File: src/rtl/shift_unit_pipe.sv
// Pipelined barrel shifter: an input capture register followed by one register per shift level.
// Supports SLL/SRL/SRA/ROR with bubble-collapsing valid/ready flow control; a caller tag rides along.
module shift_unit_pipe #(
  parameter int WIDTH  = 32,
  parameter int TAG_W  = 5,
  parameter int LEVELS = $clog2(WIDTH)
) (
  input  logic              clock,
  input  logic              reset,
  input  logic              in_valid,
  output logic              in_ready,
  input  logic [WIDTH-1:0]  operand,
  input  logic [LEVELS-1:0] shift_amt,
  input  logic [1:0]        shift_op,
  input  logic [TAG_W-1:0]  in_tag,
  output logic              out_valid,
  input  logic              out_ready,
  output logic [WIDTH-1:0]  result,
  output logic [TAG_W-1:0]  out_tag
);

  localparam int STAGES = LEVELS + 1;

  localparam logic [1:0] OP_SLL = 2'b00;
  localparam logic [1:0] OP_SRL = 2'b01;
  localparam logic [1:0] OP_SRA = 2'b10;
  localparam logic [1:0] OP_ROR = 2'b11;

  logic [STAGES-1:0] valid_q;
  logic [STAGES-1:0] ready;
  logic [WIDTH-1:0]  data_q [STAGES];
  logic [TAG_W-1:0]  tag_q  [STAGES];
  // Control fields are only needed by the stage that follows, so the final stage omits them.
  logic [LEVELS-1:0] amt_q  [LEVELS];
  logic [1:0]        op_q   [LEVELS];
  logic              sign_q [LEVELS];

  function automatic logic [WIDTH-1:0] shift_level(
    input logic [WIDTH-1:0] v,
    input logic [1:0]       op,
    input logic             sign,
    input int               k
  );
    logic [WIDTH-1:0] fill_mask;
    logic [WIDTH-1:0] r;
    fill_mask = ~({WIDTH{1'b1}} >> k);
    r = v;
    case (op)
      OP_SLL:  r = v << k;
      OP_SRL:  r = v >> k;
      OP_SRA:  r = (v >> k) | (sign ? fill_mask : '0);
      OP_ROR:  r = (v >> k) | (v << (WIDTH - k));
      default: r = v;
    endcase
    return r;
  endfunction

  // A stage can take new data if it, or anything downstream of it, has a free slot.
  for (genvar g = 0; g < STAGES; g++) begin : g_ready
    assign ready[g] = out_ready | ~(&valid_q[STAGES-1:g]);
  end

  always_ff @(posedge clock or posedge reset) begin
    if (reset) begin
      valid_q <= '0;
      for (int s = 0; s < STAGES; s++) begin
        data_q[s] <= '0;
        tag_q[s]  <= '0;
      end
      for (int s = 0; s < LEVELS; s++) begin
        amt_q[s]  <= '0;
        op_q[s]   <= '0;
        sign_q[s] <= 1'b0;
      end
    end else begin
      if (ready[0]) begin
        valid_q[0] <= in_valid;
        if (in_valid) begin
          data_q[0] <= operand;
          tag_q[0]  <= in_tag;
          amt_q[0]  <= shift_amt;
          op_q[0]   <= shift_op;
          sign_q[0] <= operand[WIDTH-1];
        end
      end
      // Stage s shifts by 2^(LEVELS-s): largest distance first.
      for (int s = 1; s < STAGES; s++) begin
        if (ready[s]) begin
          valid_q[s] <= valid_q[s-1];
          if (valid_q[s-1]) begin
            data_q[s] <= amt_q[s-1][LEVELS-s]
                         ? shift_level(data_q[s-1], op_q[s-1], sign_q[s-1], 1 << (LEVELS - s))
                         : data_q[s-1];
            tag_q[s]  <= tag_q[s-1];
          end
        end
      end
      for (int s = 1; s < LEVELS; s++) begin
        if (ready[s] && valid_q[s-1]) begin
          amt_q[s]  <= amt_q[s-1];
          op_q[s]   <= op_q[s-1];
          sign_q[s] <= sign_q[s-1];
        end
      end
    end
  end

  assign in_ready  = ready[0];
  assign out_valid = valid_q[STAGES-1];
  assign result    = data_q[STAGES-1];
  assign out_tag   = tag_q[STAGES-1];

endmodule

File: config.mk
export PLATFORM = ihp-sg13g2
export DESIGN_NAME = shift_unit_pipe
export DESIGN_NICKNAME = d
export VERILOG_FILES = /design/src/rtl/shift_unit_pipe.sv
export SDC_FILE = /design/constraint.sdc
export NUM_CORES = 1
export LEC_CHECK = 0
export BUFFER_PORTS_ARGS = -buffer_cell sg13g2_buf_1
export CORE_ASPECT_RATIO = 1.2
export CORE_MARGIN = 30
export CORE_UTILIZATION = 55
export DETAILED_ROUTE_END_ITERATION = 7
export HOLD_SLACK_MARGIN = 0.06
export PLACE_DENSITY = 0.79
export SYNTH_ARGS = -nofsm -noshare
export SYNTH_HDL_FRONTEND = slang
export SYNTH_SLANG_ARGS = --single-unit
File: constraint.sdc
create_clock -name clock -period 4.73 [get_ports clock]
set_clock_uncertainty 0.05 [all_clocks]
set_input_delay 0.473 -clock clock [delete_from_list [all_inputs] [get_ports clock]]
set_output_delay 0.473 -clock clock [all_outputs]
set_load 0.05 [all_outputs]
==> results.ini, run 1 <==
[route]
wl_metal4_mm=1.41
viasPerCell=6.51
drt-metal2-wl_mm=19.8
drc=0
routedWlPerCell_um=26.2
num_vias=9247
top_layer_used=Metal4
firstDrtPassIters=5
drtIter0Drc=447
drt-total-wl_mm=37.3
wl_metal3_mm=16.0
postRouteAntennaNets=0

[worst_hold_path]
hold_path.class=register to register
holdPathStages=2
hold_start=result[28]$_DFFE_PP0P_

[floorplanning]
num_rows=60
dieArea_um2=72200
io_pins=87
start_util_pct=55.5
die_h_um=289
core_um2=43100
die_x_um=250
nWellTaps=0

[timing]
fin_crit_sh_pct=41.8
period_minus_slack_ns=1.98
hold_violations=0
slew_headroom_pct=80.9
rsz0062_at_grt=false
drv_fanout=0
finalSetupViolCount=0
fmax_ghz=0.506
final.setup.tns_ns=0
drv_slew=0
worst_pin_slew_ns=0.479

[synthesis]
yosys.area.top_type_share_pct=52.6
ys.flop_type=dfrbpq_1
avgSynthCellArea_um2=19.0
ys_ff_latch=257
ys_warn_count=1
postSynthCellCount=1260
ys_types=27
synth_area_um2=23900
ys_seq_area_share_pct=52.6
ys_top_cells_by_area=dfrbpq_1, mux2_1, o21ai_1
synth_top_area_cell=dfrbpq_1
syn-num-nets=1308

[clock_tree]
cts_root_buffer=buf_8
htreeDepth=3
clk_path_buf_depth=3
numCtsBuffers=42
clk-insertion-delay-late_ns=0.31
post-cts-setup-buffers=0
post_cts_resized=0
clk_pin_slew_ns=0.02
hold_buffers=0
clock_sinks=257
cts_tree=built

[pwr]
powerDensity_nw_per_um2=340
combPwrFrac_pct=26.8
power.switching_mw=2.33
leakage_nw=1240
ir_drop_mv=6.77
p_seq_share_pct=50.7
sw_frac_of_total_pct=25.9
internal-power_mw=6.67
p_clk_share_pct=22.5

[worst_setup_path]
worstSetupPathType=primary input to register
rr_worst_depth=7
arrival_ns=2.11
cp-end-kind=register
worst_ep_required_time_ns=4.87
worstSetupStartpoint=out_ready
r2r_start=valid_q[4]$_DFFE_PP0P_
crit_fanout=7
start_kind=primary input

[place]
gp_congestion=0.509
portBuffers=86
post_dp_cell_area_um2=24400
hpwl_mm=29.7

[finish]
antenna_cells=0
finish.utilization_pct=61.5
layout-drive-gt1-share_pct=4.01
fin_area_um2=26500
final_nets=1462
fillers=2086
synthToLayoutAreaGrowth_pct=10.7

[grt]
globalRouteOverflowTotal=0
antenna_found_initial=0
grt_use_total_pct=6.66
grt_pass1_wl_mm=58.4
first_global_vias=9239
grt_max_degree=9

[run_status]
status=finished clean

[job]
cap_violations=0

## synthesized netlist by cell type (all sizes together) (9+ instances only)
master / count
a21o: 20
a21oi: 29
a221oi: 31
a22oi: 16
and3: 17
buf: 141
dfrbpq: 257
inv: 22
mux2: 239
nand2: 121
nand2b: 9
nand3: 15
nor2: 22
nor2b: 93
o21ai: 221
## cell usage in the layout (no fill, tap or decap), types with 2 or more instances in the layout
| cell | synthesis | final |
|---|---|---|
| dfrbpq_1 | 257 | 257 |
| buf_1 | 89 | 251 |
| mux2_1 | 239 | 239 |
| o21ai_1 | 221 | 221 |
| nand2_1 | 120 | 120 |
| nor2b_1 | 92 | 92 |
| buf_16 | 4 | 41 |
| a221oi_1 | 31 | 31 |
| a21oi_1 | 29 | 29 |
| inv_1 | 21 | 21 |
| a21o_1 | 20 | 20 |
| nor2_1 | 19 | 19 |
| and3_1 | 17 | 17 |
| a22oi_1 | 16 | 16 |
| nand3_1 | 15 | 15 |
| nand2b_1 | 9 | 9 |
| buf_8 | 3 | 9 |
| nor2_2 | 3 | 3 |
| nand4_1 | 2 | 2 |
| or2_1 | 2 | 2 |
| and2_1 | 2 | 2 |
| inv_2 | 1 | 2 |
## final cells by class
| class | count | area (µm²) | share of cell area (%) |
|---|---|---|---|
| Clock buffer | 50 | 2070 | 7.82 |
| Clock inverter | 1 | 5.44 | 0.0205 |
| Inverter | 22 | 123 | 0.466 |
| Multi-Input combinational cell | 840 | 9890 | 37.3 |
| Sequential cell | 257 | 12600 | 47.5 |
| Timing Repair Buffer | 251 | 1820 | 6.87 |
## logic make-up after synthesis
| kind of cell | Yosys count | share of synthesized area, % |
|---|---|---|
| simple gates | 284 | 10.0 |
| compound gates | 317 | 13.1 |
| mux | 239 | 18.1 |
| buf+inv | 163 | 6.08 |
| flops | 257 | 52.6 |
## sequential cells by signal, indices dropped and copies added, names as in the netlist
signal,cells
amt_q,15
data_q,160
op_q,10
out_tag,5
result,32
sign_q,4
tag_q,25
valid_q,6
## worst paths after layout
path / end / slack (ns)
hold reg to reg: result[28]$_DFFE_PP0P_ / 0.23
hold / removal: result[28]$_DFFE_PP0P_ / 0.23
max in group asynchronous: result[18]$_DFFE_PP0P_ / 3.09
min in group asynchronous: valid_q[2]$_DFFE_PP0P_ / 0.38
setup reg to reg: op_q[4]$_DFFE_PP0P_ / 2.78
setup / recovery: op_q[4]$_DFFE_PP0P_ / 2.75
## metrics by stage
step	worst slack [ns]	hold WS, ns	power [mW]	std cells
6_report	2.75	0.227	9.00	1421
5_1_grt	2.64	0.243	9.42	1421
4_1_cts	2.80	0.232	9.04	1421
3_5_place_dp	2.47	0.225	7.00	1370
3_3_place_gp	2.56	0.222	6.93	1370
2_1_floorplan	1.80	0.210	6.52	1260
## power by group through the flow
| stage | Clock (mW) | Sequential [mW] | Combinational [mW] |
|---|---|---|---|
| global placement | 0 | 4.57 | 2.36 |
| finish | 2.03 | 4.56 | 2.41 |
| floorplan | 0 | 4.38 | 2.14 |
| global route | 2.12 | 4.65 | 2.64 |
| CTS | 2.05 | 4.57 | 2.42 |
| detailed placement | 0 | 4.59 | 2.41 |
## routing by layer
| metal | up-vias | global-route usage (%) |
|---|---|---|
| Metal2 | 4134 | 16.7 |
| Metal3 | 190 | 10.3 |
| Metal1 | 4923 | - |
| Metal5 | - | 0 |
| Metal4 | 0 | 0.271 |
## worst max-delay path, stage by stage
cell and delay (ns):
buf_1 0.07, nand2b_1 0.20, o21ai_1 0.33, buf_1 0.25, buf_1 0.20, buf_1 0.18
buf_1 0.20, mux2_1 0.20
(Power assumes the default switching activity.)
==> run 2, diff against run 1 <==
--- a/config.mk
+++ b/config.mk
@@ -5,6 +5,7 @@
 export SDC_FILE = /design/constraint.sdc
 export NUM_CORES = 1
 export LEC_CHECK = 0
+export ABC_AREA = 1
 export BUFFER_PORTS_ARGS = -buffer_cell sg13g2_buf_1
 export CORE_ASPECT_RATIO = 1.2
 export CORE_MARGIN = 30
==> constraint.sdc (replaced) <==
create_clock -name clock -period 1.8 [get_ports clock]
set_clock_uncertainty 0.05 [all_clocks]
set_input_delay 0.18 -clock clock [delete_from_list [all_inputs] [get_ports clock]]
set_output_delay 0.18 -clock clock [all_outputs]
set_load 0.05 [all_outputs]
==> run 2 against run 1 <==
- combinational power up 150%
- synthesized cell count increased by 26%
- register-to-register slack worse by 2.4 ns
- worst setup slack lost 2.6 ns
- via count grew 24%
==> results.ini, run 2 <==
[finish]
final_nets=1877  ; +28%
max_flop_register=data_q
layout-drive-gt1-share_pct=8.82  ; +4.8 points
final_cell_mix=buf_1, dfrbpq_1, nand2_1
finalNonFillerCells=1836  ; +29%
finish.utilization_pct=63.9  ; +2.4 points
layout_commonest_cell=buf_1
largest_reg_flops=160  ; unchanged
synthToLayoutAreaGrowth_pct=14.2
antenna_cells=0  ; unchanged
fillers=2084  ; -0.096%

[synthesis]
ys_seq_area_share_pct=51.8  ; -0.80 points
synth_top_area_cell=dfrbpq_1
yosysMostFrequentCell=dfrbpq_1
ys_ff_latch=257  ; unchanged
yosys.area.top_type_share_pct=51.8  ; -0.80 points
postSynthCellCount=1585  ; +26%
synth_area_um2=24300  ; +1.6%
ys_top_cells_by_area=dfrbpq_1, a21oi_1, nand2_1
ys.flop_type=dfrbpq_1
avgSynthCellArea_um2=15.3  ; -19%
yosys-top-cells-count=dfrbpq_1, nand2_1, a21oi_1
syn-num-nets=1633  ; +25%
ys_types=24  ; -11%
ys_warn_count=1  ; unchanged

[timing]
rsz0062_at_grt=false
fin_crit_sh_pct=90.7
hold_violations=0  ; unchanged
final.setup.tns_ns=0  ; unchanged
finalSetupViolCount=0  ; unchanged
drv_fanout=0  ; unchanged
period_minus_slack_ns=1.63
slew_headroom_pct=84.1  ; +3.2 points
fmax_ghz=0.612
worst_pin_slew_ns=0.398  ; -0.0813 ns
drv_slew=0  ; unchanged

[floorplanning]
dieArea_um2=73100  ; +1.2%
core_um2=43400  ; +0.76%
io_pins=87  ; unchanged
die_x_um=252  ; +0.59%
die_h_um=290  ; +0.62%
num_rows=60  ; unchanged
nWellTaps=0  ; unchanged
start_util_pct=56.0  ; +0.44 points

[place]
hpwl_mm=32.4  ; +8.9%
gp_congestion=0.513  ; +0.83%
portBuffers=86  ; unchanged
place_inst=1738  ; +27%

[grt]
grt_pass1_wl_mm=69.8  ; +20%
globalRouteOverflowTotal=0  ; unchanged
grt_max_degree=9  ; unchanged
grt_use_total_pct=7.81  ; +1.1 points
first_global_vias=11000  ; +20%
antenna_found_initial=0  ; unchanged

[worst_setup_path]
cp-end-kind=output port
crit_fanout=8  ; +1
rr_worst_depth=9  ; +2
arrival_ns=1.40  ; -0.71 ns
max_stage_delay_ns=0.19  ; -0.14 ns
slowest_stage=dfrbpq_1
worst_ep_required_time_ns=1.57  ; -3.30 ns
crit_chain=nand3_1 -> nor3_2 -> nand3_1 -> buf_2 -> buf_2 -> buf_2
rrSetupSlack_ns=0.33  ; -2.45 ns
r2r-end=data_q[157]$_DFFE_PP0P_
cp_common_cell=buf_2
worstSetupPathType=register to output port
start_kind=register
r2r_start=valid_q[5]$_DFFE_PP0P_

[pwr]
power.switching_mw=6.55  ; +180%
powerDensity_nw_per_um2=823  ; +140%
sw_frac_of_total_pct=28.7  ; +2.8 points
p_seq_share_pct=50.4  ; -0.3 points
p_clk_share_pct=23.3  ; +0.8 points
internal-power_mw=16.3  ; +140%
ir_drop_mv=12.3  ; +82%
combPwrFrac_pct=26.3  ; -0.5 points
leakage_nw=1190  ; -3.9%

[route]
drt-total-wl_mm=43.4  ; +17%
postRouteAntennaNets=0  ; unchanged
firstDrtPassIters=5  ; unchanged
drc=0  ; unchanged
routedWlPerCell_um=23.7  ; -9.8%
viasPerCell=6.27  ; -3.7%
drtIter0Drc=715  ; +60%
num_vias=11500  ; +24%

[clock_tree]
cts_root_buffer=buf_8
cts_tree=built
clk_pin_slew_ns=0.02  ; about the same
clock_sinks=257  ; unchanged
htreeDepth=3  ; unchanged
clk_path_buf_depth=3  ; unchanged
numCtsBuffers=42  ; unchanged
clk-insertion-delay-late_ns=0.30  ; about the same

[worst_hold_path]
hold_path.class=primary input to asynchronous set/reset pin

[run_status]
status=finished clean

[job]
cap_violations=0  ; unchanged

## run 2: worst max-delay path by stage
stage,startpoint,endpoint,cells past startpoint
after global routing,valid_q[5]$_DFFE_PP0P_,in_ready,6
final,valid_q[5]$_DFFE_PP0P_,in_ready,6
after detailed placement,out_ready,tag_q[28]$_DFFE_PP0P_,10
after global placement,out_ready,in_ready,8
after floorplan,reset,amt_q[0]$_DFFE_PP0P_,1
after CTS,valid_q[5]$_DFFE_PP0P_,in_ready,6
## run 2: final cells by class
| cell class | instances | area [µm²] | share of cell area, % |
|---|---|---|---|
| clock buffer | 50 | 2070 | 7.47 |
| clock inverter | 1 | 5.44 | 0.0196 |
| sequential | 257 | 12600 | 45.4 |
| inverter | 156 | 862 | 3.11 |
| timing repair buffer | 353 | 3120 | 11.2 |
| multi-input combinational | 1019 | 9110 | 32.8 |
## run 2: power groups by stage
stage / combinational [mW] / clock [mW] / sequential, mW
2_1_floorplan: 4.70 / 0 / 11.2
3_3_place_gp: 5.71 / 0 / 11.5
3_5_place_dp: 5.83 / 0 / 11.5
4_1_cts: 5.98 / 5.39 / 11.5
5_1_grt: 6.72 / 5.59 / 11.7
6_report: 6.02 / 5.32 / 11.5
## run 2: routing by layer
layer	up-vias	routed length, µm	GRT usage, %
Metal5	-	36	0
Metal4	13	3210	0.322
Metal3	501	17400	11.0
Metal2	5049	22800	20.9
Metal1	5946	-	-
## run 2: per-stage QoR
step	total power [mW]	hold WS, ns	setup WS, ns	cell area, µm²
after floorplan	15.9	0.216	0.233	24300
after global placement	17.2	0.226	0.262	24900
after detailed placement	17.4	0.228	0.200	24900
after CTS	22.9	0.154	0.0261	27700
after global routing	24.0	0.151	0.0240	27800
final	22.8	0.178	0.167	27800
## run 2: critical path: cells and delay by family, from the launching register on
kind	cells	cell delay, ns
buf+inv	3	0.46
flops	1	0.19
simple gates	3	0.46
## run 2: repair_timing
action,in CTS,in global routing
pin swaps,1,2
hold buffers,45,0
resized for setup,1,1
setup endpoints to repair,1,1
hold endpoints to repair,45,0
setup buffers,1,1
## run 2: cell families after synthesis
kind of cell | after synthesis | synth area share, %
and+or+nand+nor | 588 | 20.2
xor gates and xnor gates | 1 | 0.0597
buffers and inverters | 309 | 10.7
muxes | 11 | 0.821
AOI/OAI and AO/OA | 419 | 16.4
DFF | 257 | 51.8
==> run 3, diff against run 2 <==
--- a/config.mk
+++ b/config.mk
@@ -11,8 +11,8 @@
 export CORE_MARGIN = 30
 export CORE_UTILIZATION = 55
 export DETAILED_ROUTE_END_ITERATION = 7
-export HOLD_SLACK_MARGIN = 0.06
 export PLACE_DENSITY = 0.79
+export SETUP_SLACK_MARGIN = 0.3
 export SYNTH_ARGS = -nofsm -noshare
 export SYNTH_HDL_FRONTEND = slang
 export SYNTH_SLANG_ARGS = --single-unit
==> run 3 against run 2 <==
- sequential power barely moved
- final area grew 0.52%
- routed wire length barely moved
- largest cell class unchanged
- largest power group unchanged
- highest routed layer unchanged
==> results.ini, run 3 (synthesis gave the netlist of run 2 again) <==
[timing]
drv_fanout=0  ; unchanged
fin_crit_sh_pct=80.3  ; -10 points
rsz0062_at_grt=true
final.setup.tns_ns=0  ; unchanged
drv_slew=0  ; unchanged
period_minus_slack_ns=1.44  ; -0.188 ns
hold_violations=0  ; unchanged
slew_headroom_pct=83.7  ; -0.40 points
finalSetupViolCount=0  ; unchanged
worst_pin_slew_ns=0.408  ; +0.00993 ns
fmax_ghz=0.692  ; +13%

[worst_setup_path]
r2r-end=data_q[177]$_DFFE_PP0P_
r2r_start=valid_q[5]$_DFFE_PP0P_
slowest_stage=dfrbpq_2
cp_common_cell=nand2_2
crit_fanout=8  ; unchanged
worstSetupPathType=register to register
crit_buf_inv=5  ; +2
worst_ep_required_time_ns=1.93  ; +0.36 ns
max_stage_delay_ns=0.20  ; about the same
arrival_ns=1.58  ; +0.18 ns
crit_chain=nand3_1 -> nor3_2 -> nand3_1 -> buf_4 -> buf_1 -> buf_1 -> nand2_2 -> buf_8 -> buf_4 -> nand2_2 -> nand2_2
path_delay_family=simple AND/OR/NAND/NOR gates
rr_worst_depth=11  ; +2
start_kind=register
cp-end-kind=register
rrSetupSlack_ns=0.36  ; +0.03 ns

[floorplanning]
nWellTaps=0  ; unchanged
core_um2=43400  ; unchanged
dieArea_um2=73100  ; unchanged
num_rows=60  ; unchanged
die_x_um=252  ; unchanged
start_util_pct=56.0  ; unchanged
io_pins=87  ; unchanged
die_h_um=290  ; unchanged

[route]
drt-total-wl_mm=43.4  ; about the same
routedWlPerCell_um=23.5  ; -0.53%
viasPerCell=6.36  ; +1.5%
num_vias=11700  ; +2.0%
drtIter0Drc=764  ; +6.9%
postRouteAntennaNets=0  ; unchanged
drc=0  ; unchanged
firstDrtPassIters=5  ; unchanged

[clock_tree]
cts_root_buffer=buf_8
clk-insertion-delay-late_ns=0.30  ; about the same
clk_path_buf_depth=3  ; unchanged
htreeDepth=3  ; unchanged
cts_tree=built
clock_sinks=257  ; unchanged
clk_pin_slew_ns=0.02  ; about the same
numCtsBuffers=42  ; unchanged

[pwr]
ir_drop_mv=15.5  ; +26%
power.switching_mw=6.58  ; +0.38%
p_clk_share_pct=23.2  ; about the same
combPwrFrac_pct=26.5  ; +0.2 points
powerDensity_nw_per_um2=822  ; -0.19%
sw_frac_of_total_pct=28.7  ; about the same
leakage_nw=1180  ; -0.37%
internal-power_mw=16.3  ; +0.31%
p_seq_share_pct=50.3  ; about the same

[worst_hold_path]
holdPathStages=3
hold_path.class=primary input to register
hold_start=operand[15]
hold_end=data_q[175]$_DFFE_PP0P_

[grt]
globalRouteOverflowTotal=0  ; unchanged
antenna_found_initial=0  ; unchanged
grt_pass1_wl_mm=69.0  ; -1.1%
grt_max_degree=9  ; unchanged
grt_use_total_pct=7.71  ; -0.092 points
first_global_vias=11200  ; +1.4%

[place]
portBuffers=86  ; unchanged
place_inst=1744  ; +0.35%
gp_congestion=0.515  ; +0.43%
hpwl_mm=32.6  ; +0.85%

[finish]
final_nets=1886  ; +0.48%
layout_commonest_cell=buf_1
multi_input_comb_area_um2=9120  ; about the same
synthToLayoutAreaGrowth_pct=14.8
layout-drive-gt1-share_pct=9.81  ; +0.99 points
finish.utilization_pct=64.2  ; +0.33 points
largest_reg_flops=160  ; unchanged
antenna_cells=0  ; unchanged
final_cell_mix=buf_1, dfrbpq_1, nand2_1
finalNonFillerCells=1845  ; +0.49%
fillers=2053  ; -1.5%
max_flop_register=data_q
seq_area_um2=12600  ; about the same

[run_status]
status=finished clean

[job]
cap_violations=0  ; unchanged

[run 3: what timing repair did]
action                                  4_1_cts  5_1_grt
endpoints found under the setup margin       42       83
endpoints found under the hold margin        41        2
setup buffers                                 3        4
gates resized for setup                       6       13
hold buffers                                 41        2
pin swaps                                     3        3
[run 3: tightest hold or removal path, delay by kind of cell]
family	cells	cell delay [ns]
buffers and inverters	1	0.05
and+or+nand+nor	2	0.11
[run 3: worst max-delay path by stage]
| stage | startpoint | to | slack [ns] | cells after the start |
|---|---|---|---|---|
| 2_1_floorplan | valid_q[5]$_DFFE_PP0P_ | tag_q[28]$_DFFE_PP0P_ | 0.50 | 8 |
| 3_3_place_gp | out_ready | data_q[160]$_DFFE_PP0P_ | 0.23 | 10 |
| 3_5_place_dp | out_ready | data_q[160]$_DFFE_PP0P_ | 0.13 | 10 |
| 4_1_cts | valid_q[5]$_DFFE_PP0P_ | in_ready | 0.27 | 5 |
| 5_1_grt | valid_q[5]$_DFFE_PP0P_ | in_ready | 0.28 | 6 |
| 6_report | valid_q[5]$_DFFE_PP0P_ | data_q[177]$_DFFE_PP0P_ | 0.36 | 11 |
[run 3: layout make-up]
type	instances	share of cell area [%]
Sequential cell	257	45.1
Multi-Input combinational cell	1019	32.7
Timing Repair Buffer	362	11.6
Clock buffer	50	7.43
Inverter	156	3.12
Clock inverter	1	0.0195
[run 3: routing by layer]
metal	routed length, µm	global-route usage, %
Metal2	22500	20.1
Metal3	17600	11.2
Metal4	3270	0.422
Metal5	17	0
[run 3: metrics by stage]
step	setup WS [ns]	area [µm²]	hold WS (ns)	total power [mW]
2_1_floorplan	0.501	24300	0.216	15.9
3_3_place_gp	0.229	25000	0.232	17.3
3_5_place_dp	0.127	25000	0.232	17.4
4_1_cts	0.266	27800	0.000315	22.9
5_1_grt	0.275	27900	0.00631	24.1
6_report	0.355	27900	0.0237	22.9
[run 3: power groups by stage]
stage          registers, mW  clock network, mW  logic, mW
6_report                11.5               5.32       6.08
5_1_grt                 11.7               5.59       6.77
4_1_cts                 11.5               5.38       6.02
3_5_place_dp            11.6                  0       5.89
3_3_place_gp            11.5                  0       5.77
2_1_floorplan           11.2                  0       4.70
